The PDK used here is IHP SG13G2 with a modified .lib file: the timing, capacitance and power values were changed, while the .lef, .gds and wire RC files are unchanged. All results below are for the modified .lib, and differ from what the original PDK gives.

==> config.mk <==
export PLATFORM = ihp-sg13g2
export DESIGN_NAME = decode_match_stage
export DESIGN_NICKNAME = d
export VERILOG_FILES = /design/src/rtl/decode_pkg.sv /design/src/rtl/skid_buffer2.sv /design/src/rtl/decode_match_stage.sv
export SDC_FILE = /design/constraint.sdc
export NUM_CORES = 1
export LEC_CHECK = 0
export BUFFER_PORTS_ARGS = -buffer_cell sg13g2_buf_4
export CORE_MARGIN = 25
export CORE_UTILIZATION = 45
export DETAILED_ROUTE_END_ITERATION = 6
export LIB_FILES = /design/modified/sg13g2_stdcell_typ_1p20V_25C.lib
export PLACE_DENSITY = 0.76
export SLEW_MARGIN = 20
export SYNTH_ARGS = -nofsm -noshare
export SYNTH_HDL_FRONTEND = slang
export SYNTH_SLANG_ARGS = --single-unit
export TNS_END_PERCENT = 10
==> constraint.sdc <==
create_clock -name Clock -period 2.4 [get_ports Clock]
set_input_delay 0 -clock Clock [delete_from_list [all_inputs] [get_ports Clock]]
set_output_delay 0 -clock Clock [all_outputs]
set_load 0.02 [all_outputs]
==> src/rtl/decode_pkg.sv <==
// decode_pkg: shared field width, skid buffer state encoding and the masked match function
package decode_pkg;
  localparam int FIELD_W = 9;
  typedef enum logic [1:0] {ST_EMPTY = 2'd0, ST_ONE = 2'd1, ST_TWO = 2'd2} buf_state_t;
  function automatic logic match_fn(input logic [FIELD_W-1:0] field, input logic [FIELD_W-1:0] bubbles, input logic [FIELD_W-1:0] care);
    return &((field ^ bubbles) | ~care);
  endfunction
endpackage

==> src/rtl/skid_buffer2.sv <==
// skid_buffer2: 2-entry valid/ready buffer with registered ready/valid; main reg drives the output
module skid_buffer2
  import decode_pkg::*;
#(
  parameter int WIDTH = 10
) (
  input  logic             clk,
  input  logic             rst_n,
  input  logic             in_valid,
  output logic             in_ready,
  input  logic [WIDTH-1:0] in_data,
  output logic             out_valid,
  input  logic             out_ready,
  output logic [WIDTH-1:0] out_data
);
  buf_state_t state, state_nx;
  logic [WIDTH-1:0] skid;
  logic acc, dlv;
  assign acc = in_valid & in_ready;
  assign dlv = out_valid & out_ready;
  always_comb begin
    state_nx = state;
    state_nx = state == ST_EMPTY ? (acc ? ST_ONE : ST_EMPTY)
             : state == ST_ONE ? (acc && !dlv ? ST_TWO : (!acc && dlv ? ST_EMPTY : ST_ONE))
             : (dlv ? ST_ONE : ST_TWO);
  end
  always_ff @(posedge clk or negedge rst_n) begin
    if (!rst_n) begin
      state     <= ST_EMPTY;
      in_ready  <= 1'b1;
      out_valid <= 1'b0;
    end else begin
      state     <= state_nx;
      in_ready  <= state_nx != ST_TWO;
      out_valid <= state_nx != ST_EMPTY;
    end
  end
  // accept and deliver only coincide in ONE, where the new entry goes straight to main
  always_ff @(posedge clk or negedge rst_n) begin
    if (!rst_n) begin
      out_data <= '0;
      skid     <= '0;
    end else begin
      if (acc && (state == ST_EMPTY || dlv)) out_data <= in_data;
      else if (dlv && state == ST_TWO) out_data <= skid;
      if (acc && !dlv && state == ST_ONE) skid <= in_data;
    end
  end
endmodule

==> src/rtl/decode_match_stage.sv <==
// decode_match_stage: registered masked opcode match over valid/ready with a saturating hit counter
module decode_match_stage
  import decode_pkg::*;
#(
  parameter logic [FIELD_W-1:0] BubblesMask = 9'h000,
  parameter logic [FIELD_W-1:0] CareMask    = 9'h1FF,
  parameter int                 CountWidth  = 16
) (
  input  logic                  Clock,
  input  logic                  Reset_n,
  input  logic                  In_Valid,
  output logic                  In_Ready,
  input  logic [FIELD_W-1:0]    In_Field,
  output logic                  Out_Valid,
  input  logic                  Out_Ready,
  output logic [FIELD_W-1:0]    Out_Field,
  output logic                  Out_Match,
  input  logic                  Clear_Count,
  output logic [CountWidth-1:0] Hit_Count
);
  logic [FIELD_W:0] in_data, out_data;
  assign in_data = {match_fn(In_Field, BubblesMask, CareMask), In_Field};
  assign {Out_Match, Out_Field} = out_data;
  skid_buffer2 #(.WIDTH(FIELD_W + 1)) u_buf (
    .clk(Clock),
    .rst_n(Reset_n),
    .in_valid(In_Valid),
    .in_ready(In_Ready),
    .in_data(in_data),
    .out_valid(Out_Valid),
    .out_ready(Out_Ready),
    .out_data(out_data)
  );
  always_ff @(posedge Clock or negedge Reset_n) begin
    if (!Reset_n) Hit_Count <= '0;
    else if (Clear_Count) Hit_Count <= '0;
    else if (Out_Valid && Out_Ready && Out_Match && !(&Hit_Count)) Hit_Count <= Hit_Count + 1'b1;
  end
endmodule

==> ihp-sg13g2_excerpts/config.mk <==
# Some lines of ihp-sg13g2/config.mk
# A value set with ?= is a default, which the design's own settings replace.
export DONT_USE_CELLS += \
sg13g2_lgcp_1 \
sg13g2_sighold \
sg13g2_slgcp_1 \
sg13g2_dfrbp_2
export CORE_MARGIN ?= 17.5
export PLACE_DENSITY ?= 0.65
export MIN_ROUTING_LAYER    ?= Metal2
export MAX_ROUTING_LAYER    ?= Metal5
==> ihp-sg13g2_excerpts/tech.lef <==
# Some lines of ihp-sg13g2/lef/sg13g2_tech.lef
LAYER Metal2
  TYPE ROUTING ;
  DIRECTION VERTICAL ;
  PITCH 0.48 ;
  WIDTH 0.20 ;
END Metal2
LAYER Metal3
  TYPE ROUTING ;
  DIRECTION HORIZONTAL ;
  PITCH 0.42 ;
  WIDTH 0.20 ;
END Metal3
LAYER Metal4
  TYPE ROUTING ;
  DIRECTION VERTICAL ;
  PITCH 0.48 ;
  WIDTH 0.20 ;
END Metal4
LAYER Metal5
  TYPE ROUTING ;
  DIRECTION HORIZONTAL ;
  PITCH 0.42 ;
  WIDTH 0.20 ;
END Metal5
# Some lines of ihp-sg13g2/lef/sg13g2_stdcell.lef
SITE CoreSite
  CLASS CORE ;
  SIZE 0.48 BY 3.78 ;
END CoreSite
==> ihp-sg13g2_excerpts/setRC.tcl <==
# Some lines of ihp-sg13g2/setRC.tcl
# Resistance in kohm and capacitance in pF, per um of wire. Final timing uses extracted values instead.
set_layer_rc -layer Metal2 -resistance 2.53519E-03 -capacitance 1.69121E-04
set_layer_rc -layer Metal3 -resistance 1.54329E-03 -capacitance 1.82832E-04
set_layer_rc -layer Metal4 -resistance 6.31424E-04 -capacitance 1.66454E-04
set_layer_rc -layer Metal5 -resistance 6.84051E-04 -capacitance 8.57431E-05
set_wire_rc -signal -resistance 2.07259E-03 -capacitance 1.73072E-04
set_wire_rc -clock -resistance 2.48603E-03 -capacitance 1.44812E-04
==> ihp-sg13g2_excerpts/modified/cells.lib <==
/* Modified .lib (not the original IHP SG13G2 values) */
/* An excerpt, not the whole library; the values are the modified ones that the flow read. It holds,
   for a selection of cell families, the type with the most total area after synthesis (run 1). It
   also covers part of the worst setup path after synthesis (run 1). Delay tables are given for some
   arcs of that path, cut to the rows and columns near its slews and loads. Of an arc's conditions,
   only those that set its delay on the path are kept. Further tables are examples, with their first
   few index points only. Other cells, attributes and tables are omitted. */
/* /design/modified/sg13g2_stdcell_typ_1p20V_25C.lib (modified) */
library (sg13g2_stdcell_typ_1p20V_25C) {
  delay_model : table_lookup;
  capacitive_load_unit (1,pf);
  leakage_power_unit : "1pW";
  time_unit : "1ns";
  voltage_unit : "1V";
  nom_voltage : 1.2;
  power_lut_template (POWER_7x7ds1) {
    variable_1 : input_transition_time;
    variable_2 : total_output_net_capacitance;
  }
  lu_table_template (TIMING_DELAY_7x7ds1) {
    variable_1 : input_net_transition;
    variable_2 : total_output_net_capacitance;
  }
  power_lut_template (passive_POWER_7x1ds1) {
    variable_1 : input_transition_time;
  }
  cell (sg13g2_a22oi_1) {
    area : 10.8486;
    cell_leakage_power : 163.861;
    pin (Y) {
      direction : "output";
      function : "!((A1*A2)+(B1*B2))";
      timing () {
        related_pin : "A1";
        timing_sense : negative_unate;
        timing_type : combinational;
        cell_rise (TIMING_DELAY_7x7ds1) {
          index_1 ("0.0186, 0.0966, 0.174");
          index_2 ("0.001, 0.0234, 0.039");
          values ( \
            "0.0519123, 0.178128, 0.264711", \
            "0.0787469, 0.210102, 0.297043", \
            "0.0947045, 0.236716, 0.324435" \
          );
        }
      }
    }
    pin (A1) {
      direction : "input";
      capacitance : 0.00260703;
      rise_capacitance : 0.00258768;
      fall_capacitance : 0.00262639;
    }
    pin (A2) {
      direction : "input";
      capacitance : 0.00260038;
      rise_capacitance : 0.00264353;
      fall_capacitance : 0.00255724;
    }
    pin (B1) {
      direction : "input";
      capacitance : 0.00255181;
      rise_capacitance : 0.00266704;
      fall_capacitance : 0.00243659;
    }
    pin (B2) {
      direction : "input";
      capacitance : 0.00253293;
      rise_capacitance : 0.00258618;
      fall_capacitance : 0.00247968;
    }
  }
  cell (sg13g2_and2_1) {
    area : 9.072;
    cell_leakage_power : 178.893;
    pin (X) {
      direction : "output";
      function : "(A*B)";
      timing () {
        related_pin : "A";
        timing_sense : positive_unate;
        timing_type : combinational;
        cell_rise (TIMING_DELAY_7x7ds1) {
          index_1 ("0.0186, 0.0966");
          index_2 ("0.001, 0.0234, 0.039");
          values ( \
            "0.0464082, 0.0945574, 0.125149", \
            "0.068941, 0.117772, 0.14831" \
          );
        }
      }
    }
    pin (A) {
      direction : "input";
      capacitance : 0.00195777;
      rise_capacitance : 0.00195916;
      fall_capacitance : 0.00195637;
    }
    pin (B) {
      direction : "input";
      capacitance : 0.00195281;
      rise_capacitance : 0.00199391;
      fall_capacitance : 0.00191171;
    }
  }
  cell (sg13g2_buf_1) {
    area : 7.2576;
    cell_leakage_power : 143.412;
    pin (X) {
      direction : "output";
      function : "A";
    }
    pin (A) {
      direction : "input";
      capacitance : 0.00187861;
      rise_capacitance : 0.00190297;
      fall_capacitance : 0.00185426;
    }
  }
  cell (sg13g2_buf_4) {
    area : 14.5152;
    pin (X) {
      direction : "output";
      function : "A";
      timing () {
        related_pin : "A";
        timing_sense : positive_unate;
        timing_type : combinational;
        cell_fall (TIMING_DELAY_7x7ds1) {
          index_1 ("0.0186, 0.0966, 0.174");
          index_2 ("0.001, 0.0936, 0.156");
          values ( \
            "0.0593224, 0.120314, 0.153956", \
            "0.0948528, 0.156802, 0.190594", \
            "0.118299, 0.18223, 0.215991" \
          );
        }
      }
    }
    pin (A) {
      direction : "input";
      capacitance : 0.00307278;
      rise_capacitance : 0.00320314;
      fall_capacitance : 0.00294244;
    }
  }
  cell (sg13g2_dfrbpq_1) {
    area : 48.9888;
    cell_leakage_power : 638.145;
    pin (Q) {
      direction : "output";
      function : "IQ";
      timing () {
        related_pin : "CLK";
        timing_sense : non_unate;
        timing_type : rising_edge;
        cell_rise (TIMING_DELAY_7x7ds1) {
          index_1 ("0.0186, 0.0966");
          index_2 ("0.0234, 0.039");
          values ( \
            "0.192754, 0.230439", \
            "0.225941, 0.263727" \
          );
        }
      }
    }
    pin (CLK) {
      direction : "input";
      capacitance : 0.00216035;
      rise_capacitance : 0.00231609;
      fall_capacitance : 0.00197865;
      internal_power () {
        rise_power (passive_POWER_7x1ds1) {
          index_1 ("0.0186, 0.0966, 0.174");
          values ( \
            "0.00839557, 0.00810198, 0.00812204" \
          );
        }
      }
    }
    pin (D) {
      direction : "input";
      capacitance : 0.0011073;
      rise_capacitance : 0.00109943;
      fall_capacitance : 0.00111518;
    }
    pin (RESET_B) {
      direction : "input";
      capacitance : 0.00396759;
      rise_capacitance : 0.00397534;
      fall_capacitance : 0.00396114;
    }
    ff (IQ,IQN) {
      clear : "RESET_B'";
      clocked_on : "CLK";
      next_state : "D";
    }
  }
  cell (sg13g2_inv_1) {
    area : 5.4432;
    cell_leakage_power : 66.7834;
    pin (Y) {
      direction : "output";
      function : "!(A)";
      timing () {
        related_pin : "A";
        timing_sense : negative_unate;
        timing_type : combinational;
        cell_rise (TIMING_DELAY_7x7ds1) {
          index_1 ("0.0186, 0.0966");
          index_2 ("0.001, 0.0234, 0.039");
          values ( \
            "0.0137783, 0.0568809, 0.0858518", \
            "0.0266884, 0.0853439, 0.115469" \
          );
        }
      }
      internal_power () {
        related_pin : "A";
        rise_power (POWER_7x7ds1) {
          index_1 ("0.0186, 0.0966, 0.174");
          index_2 ("0.001, 0.0234");
          values ( \
            "0.00100212, 0.00128867", \
            "0.00100183, 0.00112916", \
            "0.00112292, 0.0010924" \
          );
        }
      }
    }
    pin (A) {
      direction : "input";
      capacitance : 0.00272408;
      rise_capacitance : 0.00277324;
      fall_capacitance : 0.00267492;
    }
  }
  cell (sg13g2_mux2_1) {
    area : 18.144;
    cell_leakage_power : 167.511;
    pin (X) {
      direction : "output";
      function : "(!S*A0)+(S*A1)";
      timing () {
        related_pin : "S";
        timing_sense : negative_unate;
        timing_type : combinational;
        when : "(A0 * !A1)";
        cell_fall (TIMING_DELAY_7x7ds1) {
          index_1 ("0.0966, 0.174");
          index_2 ("0.001, 0.0234, 0.039");
          values ( \
            "0.190911, 0.264177, 0.304413", \
            "0.214525, 0.28766, 0.328062" \
          );
        }
      }
      internal_power () {
        related_pin : "S";
        rise_power (POWER_7x7ds1) {
          index_1 ("0.0186, 0.0966, 0.174");
          index_2 ("0.001, 0.0234");
          values ( \
            "0.0103475, 0.0107814", \
            "0.0102434, 0.0106553", \
            "0.0102078, 0.010539" \
          );
        }
      }
    }
    pin (A0) {
      direction : "input";
      capacitance : 0.00244688;
      rise_capacitance : 0.00248425;
      fall_capacitance : 0.00240951;
    }
    pin (A1) {
      direction : "input";
      capacitance : 0.00253846;
      rise_capacitance : 0.00257567;
      fall_capacitance : 0.00250124;
    }
    pin (S) {
      direction : "input";
      capacitance : 0.00444427;
      rise_capacitance : 0.004485;
      fall_capacitance : 0.00440355;
    }
  }
  cell (sg13g2_nand2_1) {
    area : 7.2576;
    cell_leakage_power : 86.1203;
    pin (Y) {
      direction : "output";
      function : "!(A*B)";
    }
    pin (A) {
      direction : "input";
      capacitance : 0.00210673;
      rise_capacitance : 0.00213718;
      fall_capacitance : 0.00207628;
    }
    pin (B) {
      direction : "input";
      capacitance : 0.00217403;
      rise_capacitance : 0.0022601;
      fall_capacitance : 0.00208795;
    }
  }
  cell (sg13g2_nand4_1) {
    area : 10.8864;
    pin (Y) {
      direction : "output";
      function : "!(A*B*C*D)";
      timing () {
        related_pin : "C";
        timing_sense : negative_unate;
        timing_type : combinational;
        cell_fall (TIMING_DELAY_7x7ds1) {
          index_1 ("0.0966, 0.174, 0.3294");
          index_2 ("0.001, 0.0234");
          values ( \
            "0.0912108, 0.249779", \
            "0.106804, 0.272458", \
            "0.129836, 0.313192" \
          );
        }
      }
    }
    pin (A) {
      direction : "input";
      capacitance : 0.00209585;
      rise_capacitance : 0.0021188;
      fall_capacitance : 0.00207289;
    }
    pin (B) {
      direction : "input";
      capacitance : 0.00219755;
      rise_capacitance : 0.0022681;
      fall_capacitance : 0.00212699;
    }
    pin (C) {
      direction : "input";
      capacitance : 0.00221122;
      rise_capacitance : 0.00229105;
      fall_capacitance : 0.0021314;
    }
    pin (D) {
      direction : "input";
      capacitance : 0.00218952;
      rise_capacitance : 0.00227853;
      fall_capacitance : 0.00210052;
    }
  }
  cell (sg13g2_nor2_1) {
    area : 7.2576;
    cell_leakage_power : 64.6803;
    pin (Y) {
      direction : "output";
      function : "!(A+B)";
    }
    pin (A) {
      direction : "input";
      capacitance : 0.00240214;
      rise_capacitance : 0.00237962;
      fall_capacitance : 0.00242465;
    }
    pin (B) {
      direction : "input";
      capacitance : 0.00230606;
      rise_capacitance : 0.00236429;
      fall_capacitance : 0.00224782;
    }
  }
  cell (sg13g2_nor3_1) {
    area : 9.072;
    pin (Y) {
      direction : "output";
      function : "!(A+B+C)";
      timing () {
        related_pin : "C";
        timing_sense : negative_unate;
        timing_type : combinational;
        cell_rise (TIMING_DELAY_7x7ds1) {
          index_1 ("0.0186, 0.0966, 0.174");
          index_2 ("0.001, 0.0234, 0.039");
          values ( \
            "0.0599173, 0.278934, 0.427844", \
            "0.0871215, 0.310999, 0.460492", \
            "0.105073, 0.344055, 0.493208" \
          );
        }
      }
    }
    pin (A) {
      direction : "input";
      capacitance : 0.00237867;
      rise_capacitance : 0.0023464;
      fall_capacitance : 0.00241094;
    }
    pin (B) {
      direction : "input";
      capacitance : 0.00238759;
      rise_capacitance : 0.00237999;
      fall_capacitance : 0.00239519;
    }
    pin (C) {
      direction : "input";
      capacitance : 0.00229002;
      rise_capacitance : 0.00235118;
      fall_capacitance : 0.00222886;
    }
  }
  cell (sg13g2_o21ai_1) {
    area : 9.072;
    cell_leakage_power : 144.37;
    pin (Y) {
      direction : "output";
      function : "!((A1+A2)*B1)";
      timing () {
        related_pin : "A1";
        timing_sense : negative_unate;
        timing_type : combinational;
        cell_rise (TIMING_DELAY_7x7ds1) {
          index_1 ("0.0186, 0.0966, 0.174");
          index_2 ("0.001, 0.0234, 0.039");
          values ( \
            "0.0581521, 0.194555, 0.287956", \
            "0.082953, 0.222748, 0.316395", \
            "0.0990791, 0.246876, 0.340865" \
          );
        }
      }
    }
    pin (A1) {
      direction : "input";
      capacitance : 0.0034727;
      rise_capacitance : 0.00356811;
      fall_capacitance : 0.00337729;
    }
    pin (A2) {
      direction : "input";
      capacitance : 0.00344082;
      rise_capacitance : 0.00363337;
      fall_capacitance : 0.00324827;
    }
    pin (B1) {
      direction : "input";
      capacitance : 0.00330592;
      rise_capacitance : 0.00339861;
      fall_capacitance : 0.00321323;
    }
  }
  cell (sg13g2_or3_1) {
    area : 12.7008;
    pin (X) {
      direction : "output";
      function : "(A+B+C)";
      timing () {
        related_pin : "A";
        timing_sense : positive_unate;
        timing_type : combinational;
        cell_fall (TIMING_DELAY_7x7ds1) {
          index_1 ("0.0186, 0.0966, 0.174");
          index_2 ("0.001, 0.0234");
          values ( \
            "0.15025, 0.234937", \
            "0.180769, 0.265631", \
            "0.202075, 0.288273" \
          );
        }
      }
    }
    pin (A) {
      direction : "input";
      capacitance : 0.00238669;
      rise_capacitance : 0.00239643;
      fall_capacitance : 0.00237697;
    }
    pin (B) {
      direction : "input";
      capacitance : 0.00232542;
      rise_capacitance : 0.00235923;
      fall_capacitance : 0.00229161;
    }
    pin (C) {
      direction : "input";
      capacitance : 0.00221083;
      rise_capacitance : 0.00229944;
      fall_capacitance : 0.00212224;
    }
  }
  cell (sg13g2_or3_2) {
    area : 14.5152;
    cell_leakage_power : 209.574;
    pin (X) {
      direction : "output";
      function : "(A+B+C)";
    }
    pin (A) {
      direction : "input";
      capacitance : 0.00237883;
      rise_capacitance : 0.00238646;
      fall_capacitance : 0.0023712;
    }
    pin (B) {
      direction : "input";
      capacitance : 0.00231982;
      rise_capacitance : 0.00235182;
      fall_capacitance : 0.00228781;
    }
    pin (C) {
      direction : "input";
      capacitance : 0.00220497;
      rise_capacitance : 0.0022954;
      fall_capacitance : 0.00211455;
    }
  }
}
# results with the modified .lib
# The excerpt's cells in the synthesized netlist (run 1)
synth_cells_by_type:
  columns: ["cell", "n", "area_um2"]
  rows:
  - ["dfrbpq_1", 40, 1959.6]
  - ["mux2_1", 18, 326.6]
  - ["inv_1", 28, 152.4]
  - ["o21ai_1", 14, 127.0]
  - ["nor2_1", 17, 123.4]
  - ["nand2_1", 16, 116.1]
  - ["nor3_1", 12, 108.9]
  - ["a22oi_1", 10, 108.5]
  - ["nand4_1", 7, 76.2]
  - ["buf_1", 10, 72.6]
  - ["or3_2", 2, 29.0]
  - ["and2_1", 2, 18.1]
  - ["buf_4", 1, 14.5]
  - ["or3_1", 1, 12.7]
  - ["other types (12)", 33, 368.3]
  - ["total", 211, 3613.9]

# Cell delays on the worst setup path before layout (run 1)
# OpenSTA, ideal clock, no wires.
synth_launch:
  path_type: "register -> register"
  launch_clk_at_ns: 0.0000
synth_arcs:
  columns: ["cell", "arc", "edge_in_out", "input_transition_ns", "output_load_pF", "arc_delay_ns"]
  rows:
  - ["dfrbpq_1", "CLK->Q", "rise->rise", 0.0000, 0.0294, 0.1994]
  - ["nand4_1", "C->Y", "rise->fall", 0.1108, 0.0136, 0.1840]
  - ["or3_1", "A->X", "fall->fall", 0.1656, 0.0029, 0.2072]
  - ["buf_4", "A->X", "fall->fall", 0.0399, 0.0207, 0.0820]
  - ["nor3_1", "C->Y", "fall->rise", 0.0298, 0.0045, 0.0980]
  - ["mux2_1", "S->X", "rise->fall", 0.1062, 0.0011, 0.1942]
synth_path_end:
  arrival_ns: 0.9649
  t_required_ns: 2.2933
  setup_slack_ns: 1.3284

# results with the modified .lib
==> impl_metrics.tcl, run 1 <==
set metrics [dict create \
    hp-start "Out_Ready" \
    drv_fanout 0 \
    regToRegSetupSlack_ps 1090 \
    fillerInstances 403 \
    crit_type "flop to flop" \
    cts_hold_buf 10 \
    path_cells "nand4_1 > or3_1 > nor3_1 > mux2_1" \
    coreArea_mm2 0.00772 \
    synthTopCellsByArea "dfrbpq_1, mux2_1, inv_1" \
    layout.nets 291 \
    final_cell_area_mm2 0.00453 \
    maxSlewViolCount 0 \
    synthCells 211 \
    metal2_length_um 3850 \
    clock_power_share 0.148 \
    min_period_over_period 0.547 \
    hold_end "u_buf.in_ready$_DFF_PN1_" \
    power_w 0.00166 \
    worst_slack_ps 1090 \
    route.detailed.drc 0 \
    required_ps 2500 \
    cap_violations 0 \
    hold_path.class "input port to flop" \
    drtPass1Iterations 4 \
    cts_setup_buffers 0 \
    combPwrFrac 0.287 \
    period_needed_ps 1310 \
    antennaDiodeCount 0 \
    slew-limit-headroom 0.870 \
    syn_nets 225 \
    setup_viol 0 \
    die-height_um 140 \
    seqPwrFrac 0.565 \
    whs_path_depth 3 \
    post-place-ws_ps 1110 \
    ys_types 26 \
    grt_util_all_layers 0.0477 \
    clkSlewWorstSetupHoldPaths_ps 40 \
    postCtsResizedCells 0 \
    cp_slowest_cell "or3_1" \
    max_freq_mhz 761 \
    portBuffers 41 \
    r2r-end "Hit_Count[10]$_DFFE_PN0P_" \
    grt_pass1_vias 1684 \
    synth_seq_area_share 0.542 \
    reg2regPathDepth 4 \
    synth_top_cell_area_share 0.542 \
    antenna_left 0 \
    tapCellCount 0 \
    ys_warn_count 1 \
    grt_pass1_wl_um 10500 \
    syn_area_mm2 0.00361 \
    hold_viol_final 0 \
    clock-root-buffer "buf_4" \
    p_leak_nw 249 \
    setup_tns_ps 0 \
    tightestPinTransition_ps 325 \
    via_per_inst 6.04 \
    multi_input_comb_area_mm2 0.00142 \
    grt_setup_unrepaired "false" \
    status "finished, final reports clean" \
    grt_start_max_net_pins 9 \
    vias 1661 \
    die-area_mm2 0.0195 \
    powerDensity_mw_per_mm2 367 \
    clock_latency_ps 200 \
    io_pins 42 \
    grt_antenna_before_repair 0 \
    regArea_mm2 0.00196 \
    avgRoutedWirePerCell_um 24.1 \
    r2r_start "Hit_Count[0]$_DFFE_PN0P_" \
    wl_metal4_um 76 \
    synth_seq_cells 40 \
    sw_frac_of_total 0.243 \
    die_x_um 140 \
    crit_arrival_ps 1410 \
    area_growth_pct 25.2 \
    cp-end-kind "flop" \
    cp_max_fo 7 \
    dr_wl_metal3_um 2710 \
    drive_gt1_frac 0.204 \
    worst_clock_skew_ps 1.76 \
    p_switching_w 0.000404 \
    tritoncts "built" \
    synth_area_per_cell_um2 17.1 \
    path_delay_family "simple AND/OR/NAND/NOR gates" \
    cp_num_buf_inv 0 \
    yosysTopAreaCell "dfrbpq_1" \
    grt.overflow.total 0 \
    routed_wl_um 6640 \
    htreeDepth 3 \
    p_int_w 0.00126 \
    cts_buffer_depth 2 \
    cpPeakStageDelay_ps 330 \
    finish.utilization 0.586 \
    finalWeightedCongestion 0.485 \
    clkSinkCount 40 \
    dpl_cell_area_mm2 0.00423 \
    drt_iter0_drc 138 \
    start_util 0.468 \
    vdd_ir_drop_max_v 0.00223 \
    crit_path_start_kind "flop" \
    cts_made_buffers 9 \
    core.rowCount 23 \
    hpwl_um 5220 \
]
logic make-up after synthesis:
group / share of synthesized area
flops: 0.542
compound gates: 0.0862
mux: 0.0904
simple gates: 0.215
buf+inv: 0.0663
Yosys cell counts:
cell and count:
and4_1 1, nor3_2 1, and3_1 1, nor4_1 3, nor3_1 12, or4_1 1, nor2b_1 7, or3_2 2
a21o_1 1, or2_1 1, dfrbpq_1 40, nand4_1 7, buf_4 1, nor2_1 17, nand3_1 5, nand2b_1 2
a21oi_1 7, nor4_2 3, inv_1 28, and2_1 2, mux2_1 18, a22oi_1 10, o21ai_1 14, nand2_1 16
or3_1 1, buf_1 10
power by group through the flow:
stage                     clock, W  sequential (W)  combinational [W]
after floorplan                  0        0.000979           0.000243
after global placement           0        0.000942           0.000465
after detailed placement         0        0.000947           0.000473
after CTS                 0.000256        0.000940           0.000484
after global routing      0.000281        0.000955           0.000526
final                     0.000246        0.000938           0.000477
metrics by stage:
step	hold slack (ps)	instances
floorplan	84.4	211
CTS	14.3	275
detailed placement	163	256
global placement	160	256
global route	17.4	275
finish	21.3	275
routing by layer:
| layer | global-route usage | part of all wire |
|---|---|---|
| Metal2 | 0.127 | 0.58 |
| Metal4 | 0 | 0.011 |
| Metal5 | 0 | 0 |
| Metal3 | 0.0705 | 0.41 |
tightest hold or removal path, cell delays in order:
cell and delay [ps]:
buf_4 70, and2_1 70, nor2_1 50
area by class of cell:
type / count / share of cell area
clock buffer: 9 / 0.0289
sequential: 40 / 0.433
inverter: 28 / 0.0337
timing repair buffer: 66 / 0.192
multi-input combinational: 132 / 0.313
sequential cells by signal (all words and copies together), names as in the netlist:
signal,flops
Hit_Count,16
u_buf.out_data,10
u_buf.skid,10
u_buf.state,2
u_buf.in_ready,1
u_buf.out_valid,1
worst max-delay path by stage:
| stage | slack (ps) | start | cells past startpoint | endpoint |
|---|---|---|---|---|
| 2_1_floorplan | 1330 | Hit_Count[6]$_DFFE_PN0P_ | 5 | Hit_Count[10]$_DFFE_PN0P_ |
| 3_3_place_gp | 1200 | Hit_Count[0]$_DFFE_PN0P_ | 4 | Hit_Count[9]$_DFFE_PN0P_ |
| 3_5_place_dp | 1110 | Hit_Count[0]$_DFFE_PN0P_ | 4 | Hit_Count[10]$_DFFE_PN0P_ |
| 4_1_cts | 1100 | Hit_Count[0]$_DFFE_PN0P_ | 4 | Hit_Count[10]$_DFFE_PN0P_ |
| 5_1_grt | 990 | Hit_Count[0]$_DFFE_PN0P_ | 4 | Hit_Count[10]$_DFFE_PN0P_ |
| 6_report | 1090 | Hit_Count[0]$_DFFE_PN0P_ | 4 | Hit_Count[10]$_DFFE_PN0P_ |
cells in the final DEF, fill, tap and decap left out, types with 2 or more instances in the layout:
master	synthesis	layout
nor2_1	17	17
buf_4	1	50
nand2b_1	2	2
mux2_1	18	18
nor4_2	3	3
nor3_1	12	12
dlygate4sd3_1	0	10
buf_1	10	15
a22oi_1	10	10
nand2_1	16	16
inv_1	28	28
o21ai_1	14	14
nand3_1	5	5
dfrbpq_1	40	40
nor2b_1	7	7
or3_2	2	2
and2_1	2	2
a21oi_1	7	7
nor4_1	3	3
nand4_1	7	7
Note: power is estimated with default switching activity, not from simulation.
==> run 2: changes to the inputs <==
- clock period: 2.4 -> 1.3 ns (I/O delays scaled with it)
# results with the modified .lib
==> impl_metrics.tcl, run 2 (synthesis results as in run 1) <==
set metrics [dict create \
    tritoncts "built" \
    crit_path_start_kind "flop" \
    status "finished, final reports clean" \
    worst_slack_ps 169 \
    cts_setup_buffers 0 \
    grt_setup_unrepaired "false" \
    wl_metal4_um 105 \
    period_needed_ps 1130 \
    vdd_ir_drop_max_v 0.00434 \
    most-common-layout-cells "buf_4, dfrbpq_1, inv_1" \
    powerDensity_mw_per_mm2 677 \
    grt.overflow.total 0 \
    stdcell_count 278 \
    cts_hold_buf 10 \
    fillerInstances 403 \
    cts_made_buffers 9 \
    dr_wl_metal3_um 2850 \
    r2r-end "Hit_Count[3]$_DFFE_PN0P_" \
    core.rowCount 23 \
    clkSlewWorstSetupHoldPaths_ps 40 \
    cp_max_fo 6 \
    finalWeightedCongestion 0.481 \
    coreArea_mm2 0.00772 \
    setup_viol 0 \
    layout.nets 294 \
    start_util 0.468 \
    max_freq_mhz 884 \
    routed_wl_um 6750 \
    cp-end-kind "flop" \
    cts_buffer_depth 2 \
    regToRegSetupSlack_ps 170 \
    hold_viol_final 0 \
    min_period_over_period 0.870 \
    reg2regPathDepth 4 \
    route.detailed.drc 0 \
    grt.busiest_layer "Metal2" \
    grt_util_all_layers 0.0479 \
    grt_use_metal2 0.127 \
    die-area_mm2 0.0195 \
    die-height_um 140 \
    die_x_um 140 \
    worst_clock_skew_ps 4.47 \
    tightestPinTransition_ps 303 \
    startpoint "Hit_Count[11]$_DFFE_PN0P_" \
    area_growth_pct 25.8 \
    post-place-ws_ps 200 \
    final_common_cell "buf_4" \
    hold_end "u_buf.state[1]$_DFF_PN0_" \
    antennaDiodeCount 0 \
    use_metal4 0 \
    antenna_left 0 \
    clock-root-buffer "buf_4" \
    drtPass1Iterations 4 \
    use_metal3 0.0711 \
    vias 1632 \
    regMostFlops "Hit_Count" \
    maxSlewViolCount 0 \
    portBuffers 41 \
    io_pins 42 \
    clkSinkCount 40 \
    crit_arrival_ps 1220 \
    hpwl_um 5210 \
    r2r_start "Hit_Count[11]$_DFFE_PN0P_" \
    hold_path.class "input port to flop" \
    crit_type "flop to flop" \
    grt_pass1_wl_um 10400 \
    cap_violations 0 \
    required_ps 1390 \
    metal2_length_um 3800 \
    power_w 0.00308 \
    drive_gt1_frac 0.201 \
    finish.utilization 0.589 \
    via_per_inst 5.87 \
    dp.cells 259 \
    p_leak_nw 248 \
    largest_reg_flops 16 \
    hp-start "Out_Ready" \
    avgRoutedWirePerCell_um 24.3 \
    grt_antenna_before_repair 0 \
    postCtsResizedCells 0 \
    whs_path_depth 3 \
    reg_top3 "Hit_Count (16), u_buf.out_data (10), u_buf.skid (10)" \
    slew-limit-headroom 0.879 \
    htreeDepth 3 \
    grt_start_max_net_pins 9 \
    setup_tns_ps 0 \
    drv_fanout 0 \
    tapCellCount 0 \
    clock_latency_ps 200 \
    grt_pass1_vias 1631 \
    drt_iter0_drc 121 \
]
## run 2: cell types whose count changed in the layout (fill, tap and decap cells not counted), sizes merged
cell  delta
buf      +3
## run 2: layer usage
metal   vias to the layer above  part of all wire
Metal3                       13              0.42
Metal2                      729              0.56
Metal4                        0             0.016
Metal1                      890                 -
Metal5                        -                 0
## run 2: how the worst max path moves through the flow
stage                           endpoint  depth (start not counted)  slack [ps]
5_1_grt        Hit_Count[14]$_DFFE_PN0P_                          4          70
3_3_place_gp   Hit_Count[10]$_DFFE_PN0P_                          4         250
6_report        Hit_Count[3]$_DFFE_PN0P_                          4         170
4_1_cts         Hit_Count[3]$_DFFE_PN0P_                          4         190
3_5_place_dp    Hit_Count[3]$_DFFE_PN0P_                          4         200
2_1_floorplan  Hit_Count[10]$_DFFE_PN0P_                          5         230
## run 2: per-stage QoR
stage          hold WS, ps  area (um2)
6_report              27.5        4550
5_1_grt               19.1        4550
4_1_cts               20.9        4550
3_5_place_dp           161        4250
3_3_place_gp           159        4250
2_1_floorplan         84.4        3610
## run 2: critical path, cell delays in order, from the launching register on
cell and delay (ps):
dfrbpq_1 190, nand4_1 260, nor4_2 300, nor4_1 120, mux2_1 160
## run 2: cell type report
type	instances	area, um2	share of cell area
multi-input combinational	132	1420	0.311
clock buffer	9	131	0.0287
inverter	28	152	0.0335
sequential	40	1960	0.431
timing repair buffer	69	889	0.196
## run 2: power by group
| group | switching, W | internal (W) | total [W] |
|---|---|---|---|
| logic | 0.000407 | 0.000470 | 0.000876 |
| clock network | 0.000227 | 0.000235 | 0.000463 |
| registers | 0.000119 | 0.00162 | 0.00174 |
==> run 3: changes to the inputs <==
- CORE_UTILIZATION: 45 -> 55
- PLACE_DENSITY: 0.76 -> 0.89
# results with the modified .lib
==> impl_metrics.tcl, run 3 (synthesis results as in run 1) <==
set metrics [dict create \
    setup_tns_ps 0 \
    cap_violations 0 \
    grt_util_all_layers 0.0578 \
    cpPeakStageDelay_ps 290 \
    r2r_start "Hit_Count[6]$_DFFE_PN0P_" \
    cp-end-kind "flop" \
    cp_slowest_cell "or3_1" \
    hold_viol_final 0 \
    reg_top3 "Hit_Count (16), u_buf.out_data (10), u_buf.skid (10)" \
    power_w 0.00309 \
    core.rowCount 21 \
    setup.worst_path.end "Hit_Count[10]$_DFFE_PN0P_" \
    coreArea_mm2 0.00636 \
    drv_fanout 0 \
    antennaDiodeCount 0 \
    grt.overflow.total 0 \
    drive_gt1_frac 0.201 \
    largest_reg_flops 16 \
    vias 1727 \
    start_util 0.568 \
    max_freq_mhz 871 \
    cts_setup_buffers 0 \
    final_common_cell "buf_4" \
    p_int_w 0.00232 \
    tritoncts "built" \
    crit_path_start_kind "flop" \
    dpl_cell_area_mm2 0.00426 \
    maxSlewViolCount 0 \
    p_leak_nw 163 \
    hpwl_um 5480 \
    die_x_um 131 \
    io_pins 42 \
    htreeDepth 3 \
    cp_num_buf_inv 0 \
    drt_iter0_drc 152 \
    r2r-end "Hit_Count[10]$_DFFE_PN0P_" \
    dp.cells 260 \
    cts_made_buffers 9 \
    clkSlewWorstSetupHoldPaths_ps 40 \
    period_needed_ps 1150 \
    vdd_ir_drop_max_v 0.0138 \
    reg2regPathDepth 4 \
    clock_latency_ps 200 \
    clock_power_share 0.148 \
    grt_start_max_net_pins 9 \
    setup_viol 0 \
    clock-root-buffer "buf_4" \
    regToRegSetupSlack_ps 150 \
    area_growth_pct 26.0 \
    grt_pass1_vias 1676 \
    path_depth 4 \
    stdcell_count 279 \
    route.detailed.drc 0 \
    final_cell_area_mm2 0.00455 \
    finalWeightedCongestion 0.477 \
    path_delay_family "simple AND/OR/NAND/NOR gates" \
    drtPass1Iterations 4 \
    slew-limit-headroom 0.854 \
    die-area_mm2 0.0172 \
    avgRoutedWirePerCell_um 25.6 \
    cp_max_fo 7 \
    fillerInstances 278 \
    crit_type "flop to flop" \
    hold_ws_ps 27.3 \
    p_switching_w 0.000767 \
    cts_buffer_depth 2 \
    worst_clock_skew_ps 3.77 \
    path_cells "nand4_1 > or3_1 > nor3_1 > mux2_1" \
    portBuffers 41 \
    grt_pass1_wl_um 11000 \
    seqPwrFrac 0.563 \
    crit_arrival_ps 1250 \
    startpoint "Hit_Count[6]$_DFFE_PN0P_" \
    via_per_inst 6.19 \
    tightestPinTransition_ps 365 \
    grt_setup_unrepaired "false" \
    min_period_over_period 0.883 \
    required_ps 1400 \
    regMostFlops "Hit_Count" \
    most-common-layout-cells "buf_4, dfrbpq_1, inv_1" \
    layout.nets 295 \
    sw_frac_of_total 0.248 \
    grt_antenna_before_repair 0 \
    powerDensity_mw_per_mm2 678 \
    whs_path_depth 3 \
    status "finished, final reports clean" \
    die-height_um 131 \
    hold_path.class "input port to flop" \
    routed_wl_um 7150 \
    tapCellCount 0 \
    antenna_left 0 \
    combPwrFrac 0.290 \
    clkSinkCount 40 \
]
-- run 3: worst min-delay path: cells and delay by family --
kind | cells | cell delay, ps
buffers and inverters | 1 | 70
AND/OR/NAND/NOR | 2 | 130
-- run 3: metrics by stage --
step,worst slack [ps],util
5_1_grt,58.8,0.716
3_3_place_gp,247,0.670
2_1_floorplan,228,-
6_report,152,0.716
3_5_place_dp,184,0.670
4_1_cts,174,0.716
-- run 3: repair_timing --
action	4_1_cts	5_1_grt
hold buffers	10	0
hold endpoints to repair	13	0
resized for setup	0	0
-- run 3: power groups by stage --
stage               combinational, W  sequential, W  clock (W)
finish                      0.000895        0.00174   0.000457
global route                0.000972        0.00177   0.000510
CTS                         0.000898        0.00174   0.000469
detailed placement          0.000880        0.00175          0
global placement            0.000848        0.00174          0
floorplan                   0.000448        0.00181          0
-- run 3: layer usage --
metal   wire length (um)  GRT usage  share of wire  vias up
Metal4               425    0.00237          0.059        0
Metal3              2770     0.0791           0.39       76
Metal2              3960      0.159           0.55      762
Metal5                 0          0              0        -
Metal1                 -          -              -      889
-- run 3: final cells by class --
class	count	area [um2]	share of cell area
Clock buffer	9	131	0.0287
Inverter	28	152	0.0335
Multi-Input combinational cell	132	1420	0.311
Sequential cell	40	1960	0.430
Timing Repair Buffer	70	896	0.197
-- run 3: worst min-delay path by stage --
| stage | from | endpoint | slack [ps] |
|---|---|---|---|
| global placement | In_Field[5] | u_buf.skid[5]$_DFFE_PN0P_ | 160 |
| global route | Out_Ready | u_buf.state[1]$_DFF_PN0_ | 40 |
| floorplan | Reset_n | Hit_Count[0]$_DFFE_PN0P_ | 80 |
| finish | Out_Ready | u_buf.in_ready$_DFF_PN1_ | 30 |
| detailed placement | In_Field[5] | u_buf.skid[5]$_DFFE_PN0P_ | 160 |
| CTS | Out_Ready | u_buf.in_ready$_DFF_PN1_ | 20 |
